$ cat src/rtl/sync_timing_stat_if.sv
// Host-side bundle for the SyncPort trigger-to-fallback timing statistics block.
interface sync_timing_stat_if #(
  parameter int _RAM_WIDTH_TIMING = 32,
  parameter int _CNT_WIDTH        = 16
);
  logic                         io_trigIn;
  logic                         io_fbCatch;
  logic [_RAM_WIDTH_TIMING-1:0] io_timeoutCnt;
  logic                         io_clear;
  logic                         work_End;
  logic                         io_busy;
  logic                         io_valid;
  logic                         io_hasSample;
  logic [_RAM_WIDTH_TIMING-1:0] io_timingLast;
  logic [_RAM_WIDTH_TIMING-1:0] io_timing1st;
  logic [_RAM_WIDTH_TIMING-1:0] io_timingMax;
  logic [_RAM_WIDTH_TIMING-1:0] io_timingMin;
  logic [_CNT_WIDTH-1:0]        io_sampleCnt;
  logic [_CNT_WIDTH-1:0]        io_toCnt;

  modport master (
    output io_trigIn, io_fbCatch, io_timeoutCnt, io_clear, work_End,
    input  io_busy, io_valid, io_hasSample, io_timingLast, io_timing1st,
           io_timingMax, io_timingMin, io_sampleCnt, io_toCnt
  );

  modport slave (
    input  io_trigIn, io_fbCatch, io_timeoutCnt, io_clear, work_End,
    output io_busy, io_valid, io_hasSample, io_timingLast, io_timing1st,
           io_timingMax, io_timingMin, io_sampleCnt, io_toCnt
  );
endinterface

$ cat src/rtl/sync_timing_stat.sv
// Measures io_clk cycles from a SyncPort delayOut rising edge to the next fbCatch rising edge
// and keeps first/last/min/max latency, sample count and timeout count for the host.
module sync_timing_stat #(
  parameter int _RAM_WIDTH_TIMING = 32,
  parameter int _CNT_WIDTH        = 16
) (
  input logic               io_clk,
  input logic               io_rst_n,
  sync_timing_stat_if.slave bus
);
  localparam int TW = _RAM_WIDTH_TIMING;
  localparam int CW = _CNT_WIDTH;
  localparam logic [TW-1:0] LAT_ONE = {{(TW-1){1'b0}}, 1'b1};
  localparam logic [CW-1:0] CNT_ONE = {{(CW-1){1'b0}}, 1'b1};

  typedef enum logic [0:0] {
    ST_IDLE = 1'b0,
    ST_MEAS = 1'b1
  } state_e;

  function automatic logic [TW-1:0] sat_inc_lat(input logic [TW-1:0] v);
    logic [TW-1:0] r;
    if (v == {TW{1'b1}}) begin
      r = v;
    end else begin
      r = v + LAT_ONE;
    end
    return r;
  endfunction

  function automatic logic [CW-1:0] sat_inc_cnt(input logic [CW-1:0] v);
    logic [CW-1:0] r;
    if (v == {CW{1'b1}}) begin
      r = v;
    end else begin
      r = v + CNT_ONE;
    end
    return r;
  endfunction

  state_e          state_q, state_d;
  logic [TW-1:0]   lat_cnt_q, lat_cnt_d;
  logic            trig_dly_q, trig_dly_d;
  logic            catch_dly_q, catch_dly_d;
  logic            busy_q, busy_d;
  logic            valid_q, valid_d;
  logic            has_sample_q, has_sample_d;
  logic [TW-1:0]   t_last_q, t_last_d;
  logic [TW-1:0]   t_first_q, t_first_d;
  logic [TW-1:0]   t_max_q, t_max_d;
  logic [TW-1:0]   t_min_q, t_min_d;
  logic [CW-1:0]   sample_cnt_q, sample_cnt_d;
  logic [CW-1:0]   to_cnt_q, to_cnt_d;

  logic            trig_rise_s;
  logic            catch_rise_s;
  logic            timeout_hit_s;
  logic            store_s;

  // Edge detection and timeout compare against the current count.
  always_comb begin
    trig_dly_d    = bus.io_trigIn;
    catch_dly_d   = bus.io_fbCatch;
    trig_rise_s   = bus.io_trigIn & ~trig_dly_q;
    catch_rise_s  = bus.io_fbCatch & ~catch_dly_q;
    timeout_hit_s = (bus.io_timeoutCnt != {TW{1'b0}}) && (lat_cnt_q == bus.io_timeoutCnt);
  end

  // Measurement FSM: catch beats timeout, timeout beats counting; clear overrides all.
  always_comb begin
    state_d   = state_q;
    lat_cnt_d = lat_cnt_q;
    busy_d    = busy_q;
    valid_d   = 1'b0;
    to_cnt_d  = to_cnt_q;
    store_s   = 1'b0;
    if (bus.io_clear) begin
      state_d   = ST_IDLE;
      lat_cnt_d = {TW{1'b0}};
      busy_d    = 1'b0;
      to_cnt_d  = {CW{1'b0}};
    end else begin
      case (state_q)
        ST_IDLE: begin
          if (trig_rise_s && !bus.work_End) begin
            state_d   = ST_MEAS;
            lat_cnt_d = LAT_ONE;
            busy_d    = 1'b1;
          end else begin
            state_d = ST_IDLE;
          end
        end
        ST_MEAS: begin
          if (catch_rise_s) begin
            store_s = 1'b1;
            valid_d = 1'b1;
            state_d = ST_IDLE;
            busy_d  = 1'b0;
          end else if (timeout_hit_s) begin
            to_cnt_d = sat_inc_cnt(to_cnt_q);
            state_d  = ST_IDLE;
            busy_d   = 1'b0;
          end else begin
            lat_cnt_d = sat_inc_lat(lat_cnt_q);
          end
        end
        default: begin
          state_d = ST_IDLE;
          busy_d  = 1'b0;
        end
      endcase
    end
  end

  // Statistics update on a stored latency; the first sample seeds first/min/max.
  always_comb begin
    has_sample_d = has_sample_q;
    t_last_d     = t_last_q;
    t_first_d    = t_first_q;
    t_max_d      = t_max_q;
    t_min_d      = t_min_q;
    sample_cnt_d = sample_cnt_q;
    if (bus.io_clear) begin
      has_sample_d = 1'b0;
      t_last_d     = {TW{1'b0}};
      t_first_d    = {TW{1'b0}};
      t_max_d      = {TW{1'b0}};
      t_min_d      = {TW{1'b0}};
      sample_cnt_d = {CW{1'b0}};
    end else if (store_s) begin
      t_last_d     = lat_cnt_q;
      sample_cnt_d = sat_inc_cnt(sample_cnt_q);
      if (!has_sample_q) begin
        has_sample_d = 1'b1;
        t_first_d    = lat_cnt_q;
        t_max_d      = lat_cnt_q;
        t_min_d      = lat_cnt_q;
      end else begin
        if (lat_cnt_q > t_max_q) begin
          t_max_d = lat_cnt_q;
        end else begin
          t_max_d = t_max_q;
        end
        if (lat_cnt_q < t_min_q) begin
          t_min_d = lat_cnt_q;
        end else begin
          t_min_d = t_min_q;
        end
      end
    end else begin
      has_sample_d = has_sample_q;
    end
  end

  // State and statistics registers.
  always_ff @(posedge io_clk or negedge io_rst_n) begin
    if (!io_rst_n) begin
      state_q      <= ST_IDLE;
      lat_cnt_q    <= {TW{1'b0}};
      trig_dly_q   <= 1'b0;
      catch_dly_q  <= 1'b0;
      busy_q       <= 1'b0;
      valid_q      <= 1'b0;
      has_sample_q <= 1'b0;
      t_last_q     <= {TW{1'b0}};
      t_first_q    <= {TW{1'b0}};
      t_max_q      <= {TW{1'b0}};
      t_min_q      <= {TW{1'b0}};
      sample_cnt_q <= {CW{1'b0}};
      to_cnt_q     <= {CW{1'b0}};
    end else begin
      state_q      <= state_d;
      lat_cnt_q    <= lat_cnt_d;
      trig_dly_q   <= trig_dly_d;
      catch_dly_q  <= catch_dly_d;
      busy_q       <= busy_d;
      valid_q      <= valid_d;
      has_sample_q <= has_sample_d;
      t_last_q     <= t_last_d;
      t_first_q    <= t_first_d;
      t_max_q      <= t_max_d;
      t_min_q      <= t_min_d;
      sample_cnt_q <= sample_cnt_d;
      to_cnt_q     <= to_cnt_d;
    end
  end

  assign bus.io_busy       = busy_q;
  assign bus.io_valid      = valid_q;
  assign bus.io_hasSample  = has_sample_q;
  assign bus.io_timingLast = t_last_q;
  assign bus.io_timing1st  = t_first_q;
  assign bus.io_timingMax  = t_max_q;
  assign bus.io_timingMin  = t_min_q;
  assign bus.io_sampleCnt  = sample_cnt_q;
  assign bus.io_toCnt      = to_cnt_q;
endmodule

$ cat src/flat_wrapper.sv
// flat-port wrapper written by rule: the top's interface ports become plain ports
module sync_timing_stat_flat 
#(
  parameter int _RAM_WIDTH_TIMING = 32,
  parameter int _CNT_WIDTH        = 16
)
  (io_clk, io_rst_n, bus_io_trigIn, bus_io_fbCatch, bus_io_timeoutCnt, bus_io_clear, bus_work_End, bus_io_busy, bus_io_valid, bus_io_hasSample, bus_io_timingLast, bus_io_timing1st, bus_io_timingMax, bus_io_timingMin, bus_io_sampleCnt, bus_io_toCnt);
  sync_timing_stat_if #(._RAM_WIDTH_TIMING(_RAM_WIDTH_TIMING), ._CNT_WIDTH(_CNT_WIDTH)) bus_i ();
  input logic io_clk;
  input logic io_rst_n;
  input wire logic [$bits(bus_i.io_trigIn)-1:0] bus_io_trigIn;
  input wire logic [$bits(bus_i.io_fbCatch)-1:0] bus_io_fbCatch;
  input wire logic [$bits(bus_i.io_timeoutCnt)-1:0] bus_io_timeoutCnt;
  input wire logic [$bits(bus_i.io_clear)-1:0] bus_io_clear;
  input wire logic [$bits(bus_i.work_End)-1:0] bus_work_End;
  output wire logic [$bits(bus_i.io_busy)-1:0] bus_io_busy;
  output wire logic [$bits(bus_i.io_valid)-1:0] bus_io_valid;
  output wire logic [$bits(bus_i.io_hasSample)-1:0] bus_io_hasSample;
  output wire logic [$bits(bus_i.io_timingLast)-1:0] bus_io_timingLast;
  output wire logic [$bits(bus_i.io_timing1st)-1:0] bus_io_timing1st;
  output wire logic [$bits(bus_i.io_timingMax)-1:0] bus_io_timingMax;
  output wire logic [$bits(bus_i.io_timingMin)-1:0] bus_io_timingMin;
  output wire logic [$bits(bus_i.io_sampleCnt)-1:0] bus_io_sampleCnt;
  output wire logic [$bits(bus_i.io_toCnt)-1:0] bus_io_toCnt;
  assign bus_i.io_trigIn = bus_io_trigIn;
  assign bus_i.io_fbCatch = bus_io_fbCatch;
  assign bus_i.io_timeoutCnt = bus_io_timeoutCnt;
  assign bus_i.io_clear = bus_io_clear;
  assign bus_i.work_End = bus_work_End;
  assign bus_io_busy = bus_i.io_busy;
  assign bus_io_valid = bus_i.io_valid;
  assign bus_io_hasSample = bus_i.io_hasSample;
  assign bus_io_timingLast = bus_i.io_timingLast;
  assign bus_io_timing1st = bus_i.io_timing1st;
  assign bus_io_timingMax = bus_i.io_timingMax;
  assign bus_io_timingMin = bus_i.io_timingMin;
  assign bus_io_sampleCnt = bus_i.io_sampleCnt;
  assign bus_io_toCnt = bus_i.io_toCnt;
  sync_timing_stat #(._RAM_WIDTH_TIMING(_RAM_WIDTH_TIMING), ._CNT_WIDTH(_CNT_WIDTH)) u_core (.io_clk(io_clk), .io_rst_n(io_rst_n), .bus(bus_i));
endmodule
$ cat config.mk
export PLATFORM = asap7
export DESIGN_NAME = sync_timing_stat_flat
export DESIGN_NICKNAME = d
export VERILOG_FILES = /design/src/rtl/sync_timing_stat_if.sv /design/src/rtl/sync_timing_stat.sv /design/src/flat_wrapper.sv
export SDC_FILE = /design/constraint.sdc
export NUM_CORES = 1
export LEC_CHECK = 0
export ABC_AREA = 1
export BUFFER_PORTS_ARGS = -buffer_cell BUFx2_ASAP7_75t_R
export CAP_MARGIN = 20
export CORE_UTILIZATION = 52
export CORNER = TC
export DETAILED_ROUTE_END_ITERATION = 10
export HOLD_SLACK_MARGIN = 10.0
export MAX_ROUTING_LAYER = M5
export PLACE_DENSITY = 0.74
export SKIP_LAST_GASP = 1
export SYNTH_ARGS = -nofsm -noshare
export SYNTH_HDL_FRONTEND = slang
export SYNTH_SLANG_ARGS = --single-unit
$ cat constraint.sdc
# times in ps, capacitances in fF
create_clock -name io_clk -period 370 [get_ports io_clk]
set_input_delay 18.5 -clock io_clk [delete_from_list [all_inputs] [get_ports io_clk]]
set_output_delay 18.5 -clock io_clk [all_outputs]
set_load 0.5 [all_outputs]
==> results_dict.tcl, run 1 <==
set metrics [dict create \
    synthSimpleGateAreaFrac 0.280 \
    synthesis.area_um2 209 \
    synth.avg_cell_area_um2 0.129 \
    fin_crit_sh 0.990 \
    synthAdderAreaFrac 0.0113 \
    ys_seq_area_frac 0.359 \
    cp_data_required_time_ps 438 \
    clock_latency_ps 93 \
    syn_inst 1622 \
    die_h_um 22.0 \
    final_util 0.633 \
    grt_usage 0.168 \
    htree_num_levels 4 \
    dpl_worst_slack_ps -0.423 \
    reg2reg_depth 13 \
    io_buffers 200 \
    gp_congestion 0.677 \
    ant_nets 0 \
    hold_path_class "in -> reg" \
    dr.first_iter.drc_count 266 \
    maxSlewViolCount 0 \
    cp_max_fo 15 \
    wl_mm 5.16 \
    grt_pass1_wl_mm 7.80 \
    start_util 0.530 \
    setup_viol 0 \
    setup_ws_ps 3.86 \
    period_minus_slack_ps 366 \
    hpwlAfterDp_mm 3.93 \
    fmax_mhz 2730 \
    via_count 15800 \
    finClkSkew_ps 9.82 \
    ys_ff_latch 198 \
    clk_pin_slew_ps 18 \
    irDropWorstVdd_uv 2770 \
    drive_gt1_frac 0.269 \
    grt_pass1_vias 14300 \
    synth_top_area_frac 0.359 \
    cp.arrival_ps 434 \
    relSlewSlack 0.361 \
    worst-setup-path-type "reg -> reg" \
    grt_max_degree 58 \
    diodes 0 \
    synth-compound-area-share 0.181 \
    pwr_density_cell_nw_per_um2 4160 \
    crit_path_end_kind "flop" \
    final.fill_count 2219 \
    drt_pass1_iterations 4 \
    numCtsBuffers 17 \
    wire_per_inst_um 2.28 \
    startpoint_type "flop" \
    cts_buffer_depth 2 \
    globalRouteOverflowTotal 0 \
    yosysWarningCount 1 \
    tightestPinTransition_ps 205 \
    synth_area_leader_cell "DFFASRHQNx1" \
    fp.dieW_um 22.0 \
    areaGrowthSynthToFinish_pct 19.3 \
    power.total_mw 1.04 \
    via_per_inst 6.98 \
    synth_comb_area_leader "simple AND/OR/NAND/NOR gates" \
    cts.sinks 198 \
    cts_tree "done" \
    status "completed" \
    ios 201 \
    drc 0 \
    row_count 73 \
    rsz0062_at_grt "true" \
    core_um2 394 \
    yosysUniqueCellTypes 39 \
    power_leakage_nw 216 \
    maxCapViolations 0 \
    fin_nets 2147 \
    hold_depth 7 \
    synthXorXnorAreaFrac 0.0715 \
    finalHoldViolations 0 \
    die_area_um2 486 \
    root_buffer "BUFx4" \
    synthTopCellsByArea "DFFASRHQNx1 (36%), NAND2x1 (13%), OAI21x1 (8.3%), NOR2x1 (7.8%), INVx1 (5.2%)" \
]
[Yosys cell counts]
cell           n
NAND2x1      308
INVx1        246
DFFASRHQNx1  198
NOR2x1       186
OAI21x1      149
AO21x1        81
XNOR2x2       46
XOR2x2        46
BUFx2         44
AO32x1        41
AOI21x1       35
BUFx3         30
NAND3x1       28
AND2x2        25
OR3x1         25
MAJx2         18
AOI22x1       16
AND3x1        13
INVx2         12
AND4x1         9
OA21x2         9
OR4x1          9
NOR3x1         8
BUFx12f        5
BUFx6f         5
INVx3          4
OA22x2         4
BUFx4f         3
NAND2x2        3
NAND3x2        3
NOR2x2         3
AO22x1         2
BUFx4          2
AO31x2         1
INVx5          1
NOR3x2         1
OAI22x1        1
TIEHIx1        1
XOR2x1         1
[cell families after synthesis]
family | Yosys count
compound gates | 339
buf+inv | 352
other cells | 1
simple gates | 621
xor+xnor | 93
fa+ha+maj | 18
flops | 198
[stage by stage]
step           setup TNS, ps  hold WS (ps)  instances  cell area (µm²)
6_report                   0          22.7       2268              249
5_1_grt                -59.8          19.8       2268              249
4_1_cts                    0          17.1       2236              246
3_5_place_dp          -0.423          25.4       2178              238
3_3_place_gp               0          25.2       2178              238
2_1_floorplan              0         -2.66       1819              217
[sequential cells by signal, indices dropped and copies added (netlist names), 16 cells and up]
name / flops
u_core.bus.io_timingMax: 32
u_core.bus.io_timingLast: 32
u_core.bus.io_timingMin: 32
u_core.lat_cnt_q: 32
u_core.bus.io_toCnt: 16
u_core.bus.io_timing1st: 32
u_core.bus.io_sampleCnt: 16
[per-layer routing]
layer  up-vias  wire length [µm]  GRT usage  share of wire
M6           0                 0          -              0
M7           -                 0          -              0
M5           0               185     0.0357          0.036
M2        8698              1780      0.296           0.34
M4         159               601     0.0344           0.12
M1        5871                 -          -              -
M3        1095              2590      0.264           0.50
[worst max-delay path, cell delays in order (launching register included)]
cell and delay, ps:
DFFASRHQNx1 87, BUFx6f 34, XNOR2x2 30, NOR2x1 12, NAND2x1 17, INVx1 14
NAND2x1 15, NOR2x1 13, NAND2x1 13, OAI21x1 14, OAI21x1 21, NAND2x2 20
BUFx12f 26, OAI21x1 17
[layout by cell type, fill, tap and decap left out, types with 5 or more instances in the layout]
| cell | n |
|---|---|
| DFFASRHQNx1 | 198 |
| AO21x1 | 80 |
| OR3x1 | 25 |
| XOR2x2 | 46 |
| INVx4 | 5 |
| AND2x2 | 25 |
| XNOR2x2 | 46 |
| OAI21x1 | 149 |
| NAND2x1 | 308 |
| AOI21x1 | 35 |
| BUFx2 | 224 |
| AO32x1 | 41 |
| AND4x1 | 9 |
| TIEHIx1 | 198 |
| OA21x2 | 9 |
| MAJx2 | 18 |
| NOR2x1 | 186 |
| OR4x1 | 9 |
| INVx3 | 5 |
| BUFx6f | 25 |
| NOR3x1 | 8 |
| INVx2 | 13 |
| INVx1 | 245 |
| AND3x1 | 13 |
| BUFx3 | 106 |
| AOI22x1 | 16 |
| BUFx10 | 19 |
| NAND3x1 | 28 |
[timing repair]
item                                   CTS  global route
setup buffers                            1            32
setup endpoints to repair                5           103
hold buffers                            25             0
endpoints found under the hold margin  217             0
gates resized for setup                  0             5
pin swaps                                0             9
[area by class of cell]
class | instances | area (µm²) | share of cell area
inverters | 263 | 11.9 | 0.0476
repair buffers | 360 | 30.3 | 0.122
clock buffers | 21 | 4.10 | 0.0164
clock inverters | 11 | 1.49 | 0.00597
flip-flops and latches | 198 | 75.1 | 0.301
multi-input cells | 1071 | 113 | 0.455
tie cells | 198 | 8.66 | 0.0348
well taps | 146 | 4.26 | 0.0171
[power breakdown]
part	internal [mW]	leakage [nW]	switching (mW)
clock network	0.244	7.36	0.252
logic	0.0573	181	0.132
registers	0.348	27.9	0.00363
total	0.650	216	0.388
[path summary, 6_finish.rpt]
| kind | slack (ps) | start | endpoint |
|---|---|---|---|
| min in group asynchronous | 25 | io_rst_n | u_core.bus.io_timingMin[30] |
| max reg2reg | 4 | u_core.lat_cnt_q[15] | u_core.lat_cnt_q[28] |
| max in group asynchronous | 186 | io_rst_n | u_core.bus.io_timing1st[3] |
| min reg2reg | 60 | u_core.bus.io_busy | u_core.bus.io_busy |
| max | 4 | u_core.lat_cnt_q[15] | u_core.lat_cnt_q[28] |
| min | 23 | bus_work_End | u_core.state_q |
(Power assumes the default switching activity.)
==> run 2: changes to the inputs <==
Settings changed: ABC_AREA 1 to default, PLACE_DENSITY 0.74 to 0.75.
==> run 2 against run 1 <==
Against the previous run:
- the flow now finishes with violations (setup timing)
- setup slack lost 43 ps
- area after synthesis shrank 19%
- via count down 9.0%
- maximum frequency fell by 11%
- sequential share of layout area rose by 3.8 points
- design area decreased by 11%
- wire length down 7.7%
- combinational power increased by 140%
- sequential cell count did not move
- hold slack lost 8.1 ps
- global-route usage increased by 1.2 points
- critical endpoint is now u_core.lat_cnt_q[20]
- largest power group unchanged
==> results_dict.tcl, run 2 <==
set metrics [dict create \
    wire_per_inst_um 2.48 \
    route.m4.wl_um 714 \
    cp_max_fo 7 \
    areaGrowthSynthToFinish_pct 30.3 \
    wl_m2_mm 1.53 \
    grt_max_degree 86 \
    cts_buffer_depth 2 \
    synthTopCellsByArea "DFFASRHQNx1 (44%), XNOR2x2 (6.4%), OAI21x1 (6.3%), INVx1 (5.2%), OR4x1 (4.0%)" \
    drive_gt1_frac 0.395 \
    irDropWorstVdd_uv 3040 \
    setup_tns_ps -3133 \
    drc 0 \
    synth_top_area_frac 0.442 \
    via_per_inst 7.51 \
    final_cell_mix "BUFx2 (219), DFFASRHQNx1 (198), TIEHIx1 (198), INVx1 (197), BUFx3 (159)" \
    start_util 0.529 \
    clock_power_share 0.375 \
    synthAdderAreaFrac 0.00772 \
    pwr_density_cell_nw_per_um2 6120 \
    switching_share 0.391 \
    worst-setup-path-type "reg -> reg" \
    netlist_top_cells_count "INVx1 (202), DFFASRHQNx1 (198), OAI21x1 (92)" \
    htree_num_levels 4 \
    relSlewSlack 0.241 \
    cp-startpoint "u_core.lat_cnt_q[3]" \
    cts_tree "done" \
    ios 201 \
    dpl_worst_slack_ps -36.7 \
    maxSlewViolCount 0 \
    mostFrequentLayoutCell "BUFx2" \
    violations "setup timing" \
    die_area_um2 403 \
    die_h_um 20.1 \
    synth.avg_cell_area_um2 0.140 \
    synth_ff_type "DFFASRHQNx1" \
    cp_data_required_time_ps 437 \
    power.switching_uw 529 \
    finClkSkew_ps 8.47 \
    row_count 66 \
    ys_ff_latch 198 \
    setup_ws_ps -39.5 \
    rsz0062_at_grt "true" \
    dr.first_iter.drc_count 460 \
    combPwrFrac 0.334 \
    globalRouteOverflowTotal 0 \
    ant_nets 0 \
    setup_viol 112 \
    startpoint_type "flop" \
    grt_pass1_vias 12700 \
    fin_crit_sh 1.11 \
    diodes 0 \
    synth_comb_area_leader "compound AO/OA/AOI/OAI gates" \
    drt_pass1_iterations 4 \
    synthXorXnorAreaFrac 0.0802 \
    fp.dieW_um 20.1 \
    finalHoldViolations 0 \
    syn_inst 1213 \
    root_buffer "BUFx4" \
    wl_mm 4.76 \
    holdWs_ps 14.6 \
    power_leakage_nw 205 \
    clock_latency_ps 90 \
    route.m3.wl_mm 2.35 \
    numCtsBuffers 17 \
    yosysWarningCount 1 \
    power_frac_seq 0.291 \
    io_buffers 200 \
    fin_nets 1810 \
    clk_pin_slew_ps 19 \
    status "finished, violations left" \
    fmax_mhz 2440 \
    gp_congestion 0.679 \
    synthSimpleGateAreaFrac 0.173 \
    synth-compound-area-share 0.203 \
    fin_area_um2 221 \
    tightestPinTransition_ps 243 \
    synth_area_leader_cell "DFFASRHQNx1" \
    final_util 0.689 \
    grt_usage 0.180 \
    hold_path_class "in -> reg" \
    yosysUniqueCellTypes 38 \
    m4_usage 0.0323 \
    synth.most_common_cell "INVx1" \
    core_um2 321 \
    r2r-start "u_core.lat_cnt_q[3]" \
    cp.arrival_ps 477 \
    hpwlAfterDp_mm 3.39 \
    hold_start "bus_work_End" \
    m2_usage 0.326 \
    maxCapViolations 0 \
    placed_cell_area_um2 206 \
    crit_path_end_kind "flop" \
    via_count 14400 \
    async_reset_ff_frac 1.00 \
    grt_pass1_wl_mm 7.06 \
    top_usage_layer "M2" \
    synthesis.area_um2 170 \
    cellInternalPower_uw 825 \
    cts.sinks 198 \
    period_minus_slack_ps 410 \
    m3_usage 0.286 \
    ys_seq_area_frac 0.442 \
]
## run 2: cell count changes in the layout (fill, tap and decap cells not counted), sizes merged, moves of 30 or more
cell | before | now
NAND2 | 311 | 17
NOR2 | 189 | 27
BUF | 381 | 456
INV | 272 | 212
OR4 | 9 | 67
OAI21 | 149 | 92
OR3 | 25 | 75
NAND3 | 31 | 1
XOR2 | 47 | 17
## run 2: repair_timing
| item | 4_1_cts | 5_1_grt |
|---|---|---|
| setup buffers | 16 | 27 |
| pin swaps | 20 | 56 |
| setup endpoints to repair | 108 | 112 |
| endpoints found under the hold margin | 99 | 0 |
| hold buffers | 21 | 0 |
| cloned | 4 | 5 |
## run 2: layout make-up
type | instances | area (µm²)
timing repair buffer | 437 | 39.3
multi-input combinational | 717 | 79.4
inverter | 203 | 9.00
sequential | 198 | 75.1
tap | 132 | 3.85
tie | 198 | 8.66
fill | 1654 | 100
clock buffer | 19 | 3.75
clock inverter | 13 | 2.43
## run 2: through the flow
stage               power [mW]  cells
finish                    1.36   1917
floorplan                0.678   1410
global route              1.39   1917
CTS                       1.31   1888
detailed placement       0.775   1815
global placement         0.772   1815
## run 2: path summary, 6_finish.rpt
check | to | slack (ps) | cells after the start
max in group asynchronous | u_core.bus.io_timing1st[28] | 266 | 6
max | u_core.lat_cnt_q[20] | -40 | 10
min in group asynchronous | u_core.bus.io_timingLast[16] | 15 | 6
min | u_core.bus.io_busy | 15 | 6
min reg2reg | u_core.bus.io_timingMin[0] | 56 | 1
max reg2reg | u_core.lat_cnt_q[20] | -40 | 10
## run 2: power groups by stage
stage          sequential [mW]  combinational (mW)  clock, mW
3_3_place_gp             0.404               0.368          0
4_1_cts                  0.394               0.409      0.507
3_5_place_dp             0.404               0.371          0
5_1_grt                  0.395               0.465      0.527
6_report                 0.394               0.453      0.508
2_1_floorplan            0.402               0.275          0
## run 2: critical path: stages, from the launching register on
cell	delay, ps
DFFASRHQNx1	74
BUFx3	29
OR5x1	46
OR4x1	42
OR4x1	39
OR3x1	32
AOI221x1	27
BUFx6f	32
BUFx12f	21
AO21x1	20
OA21x2	23
## run 2: kinds of logic (layout without fill, tap and decap cells)
group / after synthesis / after routing
flip-flops: 198 / 198
adder cells (fa/ha/maj): 10 / 10
buffers and inverters: 297 / 672
XOR/XNOR: 85 / 85
AO/OA/AOI/OAI: 303 / 303
AND/OR/NAND/NOR: 319 / 319
other: 1 / 198
## run 2: metal layers
| layer | part of all wire | vias to the layer above |
|---|---|---|
| M1 | - | 5047 |
| M2 | 0.32 | 7806 |
| M3 | 0.49 | 1386 |
| M4 | 0.15 | 154 |
| M5 | 0.034 | 0 |
| M6 | 0 | 0 |
| M7 | 0 | - |
==> run 3: changes to the inputs <==
Settings changed: ABC_AREA from default to 1, MAX_ROUTING_LAYER M5 to default, PLACE_DENSITY 0.75 to 0.74.
==> run 3 against run 2 <==
Against the previous run:
- the flow now finishes without violations
- critical path type unchanged
- critical path depth grew 3
- clock power fell by 4.1%
- largest cell class unchanged
- clock skew is 1.4 ps lower
- first-iteration DRC count fell by 52%
==> results_dict.tcl, run 3 (synthesis results as in run 1) <==
set metrics [dict create \
    status "completed" \
    crit_chain "BUFx3, XOR2x2, AOI21x1, INVx1, NOR2x1, INVx1, OAI21x1, NAND2x1, AOI21x1, OAI21x1, BUFx6f, NAND2x1, NAND2x1" \
    mostFrequentLayoutCell "NAND2x1" \
    dr.first_iter.drc_count 223 \
    worst_path_dominant_cell_family "buffers and inverters" \
    clock_power_share 0.474 \
    combPwrFrac 0.184 \
    startpoint_type "flop" \
    wl_m2_mm 1.80 \
    r2r-start "u_core.lat_cnt_q[6]" \
    worstHoldEndpoint "u_core.state_q" \
    pwr_density_cell_nw_per_um2 4140 \
    cellInternalPower_uw 650 \
    numCtsBuffers 17 \
    hpwlAfterDp_mm 3.94 \
    clock_latency_ps 92 \
    holdWs_ps 25.2 \
    row_count 73 \
    critPathMostFrequentCell "NAND2x1" \
    route.m4.wl_um 585 \
    htree_num_levels 4 \
    r2r_end "u_core.bus.io_timingMin[1]" \
    cts_tree "done" \
    fmax_mhz 2720 \
    fin_nets 2141 \
    slowest_delay_ps 81 \
    path_buf_inv 4 \
    die_h_um 22.0 \
    gp_congestion 0.613 \
    start_util 0.530 \
    via_count 15800 \
    rsz0062_at_grt "true" \
    cp_max_fo 16 \
    ant_nets 0 \
    tightestPinTransition_ps 156 \
    ios 201 \
    cts_buffer_depth 2 \
    crit_path_end_kind "flop" \
    final_cell_mix "NAND2x1 (307), INVx1 (244), BUFx2 (223), DFFASRHQNx1 (198), TIEHIx1 (198)" \
    worst-setup-path-type "reg -> reg" \
    power_leakage_nw 214 \
    drt_pass1_iterations 4 \
    core_um2 394 \
    drive_gt1_frac 0.268 \
    cpMaxStageDelayCell "DFFASRHQNx1" \
    clk_pin_slew_ps 18 \
    wl_mm 5.14 \
    hold_depth 7 \
    cp_data_required_time_ps 439 \
    hold_path_class "in -> reg" \
    route.m3.wl_mm 2.59 \
    root_buffer "BUFx4" \
    irDropWorstVdd_uv 2450 \
    finClkSkew_ps 7.02 \
    relSlewSlack 0.512 \
    finalHoldViolations 0 \
    cts.sinks 198 \
    io_buffers 200 \
    period_minus_slack_ps 367 \
    hold_start "bus_work_End" \
    setup_viol 0 \
    grt_usage 0.129 \
    setup_tns_ps 0 \
    power.switching_uw 378 \
    maxCapViolations 0 \
    grt_pass1_vias 14500 \
    maxSlewViolCount 0 \
    grt_pass1_wl_mm 7.84 \
    drc 0 \
    rrSetupSlack_ps 3 \
    cp.arrival_ps 436 \
    die_area_um2 486 \
    wire_per_inst_um 2.27 \
    diodes 0 \
    grt_max_degree 62 \
    fp.dieW_um 22.0 \
    fin_crit_sh 0.992 \
    switching_share 0.368 \
    globalRouteOverflowTotal 0 \
    areaGrowthSynthToFinish_pct 18.8 \
    reg2reg_depth 13 \
    power_frac_seq 0.342 \
    via_per_inst 6.99 \
]
## run 3: cell count changes in the layout (fill, tap and decap cells not counted), moves of 22 or more
cell / previous run / this run
XOR2x2: 17 / 46
AND2x2: 54 / 25
NAND2x1: 17 / 307
BUFx3: 159 / 101
OAI21x1: 92 / 149
OR4x1: 67 / 9
NOR2x1: 25 / 186
AOI21x1: 11 / 35
INVx1: 197 / 244
AND3x1: 40 / 13
XNOR2x2: 68 / 46
OR3x1: 75 / 25
NAND3x1: 1 / 28
OA21x2: 34 / 9
## run 3: power groups by stage
stage                     logic [mW]  clock network, mW  registers (mW)
final                          0.189              0.487           0.352
after global routing           0.198              0.508           0.352
after CTS                      0.186              0.491           0.352
after detailed placement       0.181                  0           0.362
after global placement         0.180                  0           0.362
after floorplan                0.135                  0           0.362
## run 3: metal layers
| metal | global-route usage | part of all wire |
|---|---|---|
| M2 | 0.293 | 0.35 |
| M3 | 0.268 | 0.50 |
| M4 | 0.0356 | 0.11 |
| M5 | 0.0333 | 0.032 |
| M6 | 0 | 0 |
| M7 | 0 | 0 |
## run 3: worst register-to-register path: stages (launching register included)
cell and delay, ps:
DFFASRHQNx1 81, BUFx3 33, XOR2x2 34, AOI21x1 12
INVx1 13, NOR2x1 15, INVx1 14, OAI21x1 14
NAND2x1 21, AOI21x1 14, OAI21x1 22, BUFx6f 30
NAND2x1 30, NAND2x1 13
## run 3: cell type report
| cell class | instances | area (µm²) |
|---|---|---|
| timing repair buffer | 354 | 29.6 |
| inverter | 263 | 11.9 |
| multi-input combinational | 1071 | 114 |
| fill | 2130 | 146 |
| tie | 198 | 8.66 |
| tap | 146 | 4.26 |
| clock buffer | 22 | 4.20 |
| sequential | 198 | 75.1 |
| clock inverter | 9 | 0.816 |
## run 3: what timing repair did
action	CTS	global route
hold endpoints to repair	80	0
endpoints found under the setup margin	13	110
hold buffers	24	0
setup buffers	7	23
pin swaps	0	5
## run 3: worst max-delay path by stage
stage	from	end	cells past startpoint
after floorplan	u_core.state_q	u_core.bus.io_timingMin[10]	11
after global placement	u_core.lat_cnt_q[30]	u_core.bus.io_timingMax[2]	10
after global routing	u_core.lat_cnt_q[30]	u_core.bus.io_timingMin[2]	12
after detailed placement	u_core.lat_cnt_q[30]	u_core.bus.io_timingMax[10]	10
after CTS	u_core.lat_cnt_q[28]	u_core.bus.io_timingMax[6]	10
final	u_core.lat_cnt_q[6]	u_core.bus.io_timingMin[1]	13
## run 3: through the flow
step | utilization | power [mW] | worst slack (ps) | cells | cell area [µm²]
after floorplan | - | 0.497 | 14.7 | 1819 | 217
after global placement | 0.605 | 0.542 | 4.06 | 2176 | 238
after detailed placement | 0.605 | 0.543 | 0.747 | 2176 | 238
after CTS | 0.624 | 1.03 | 1.33 | 2238 | 246
after global routing | 0.630 | 1.06 | -6.55 | 2261 | 248
final | 0.630 | 1.03 | 2.94 | 2261 | 248
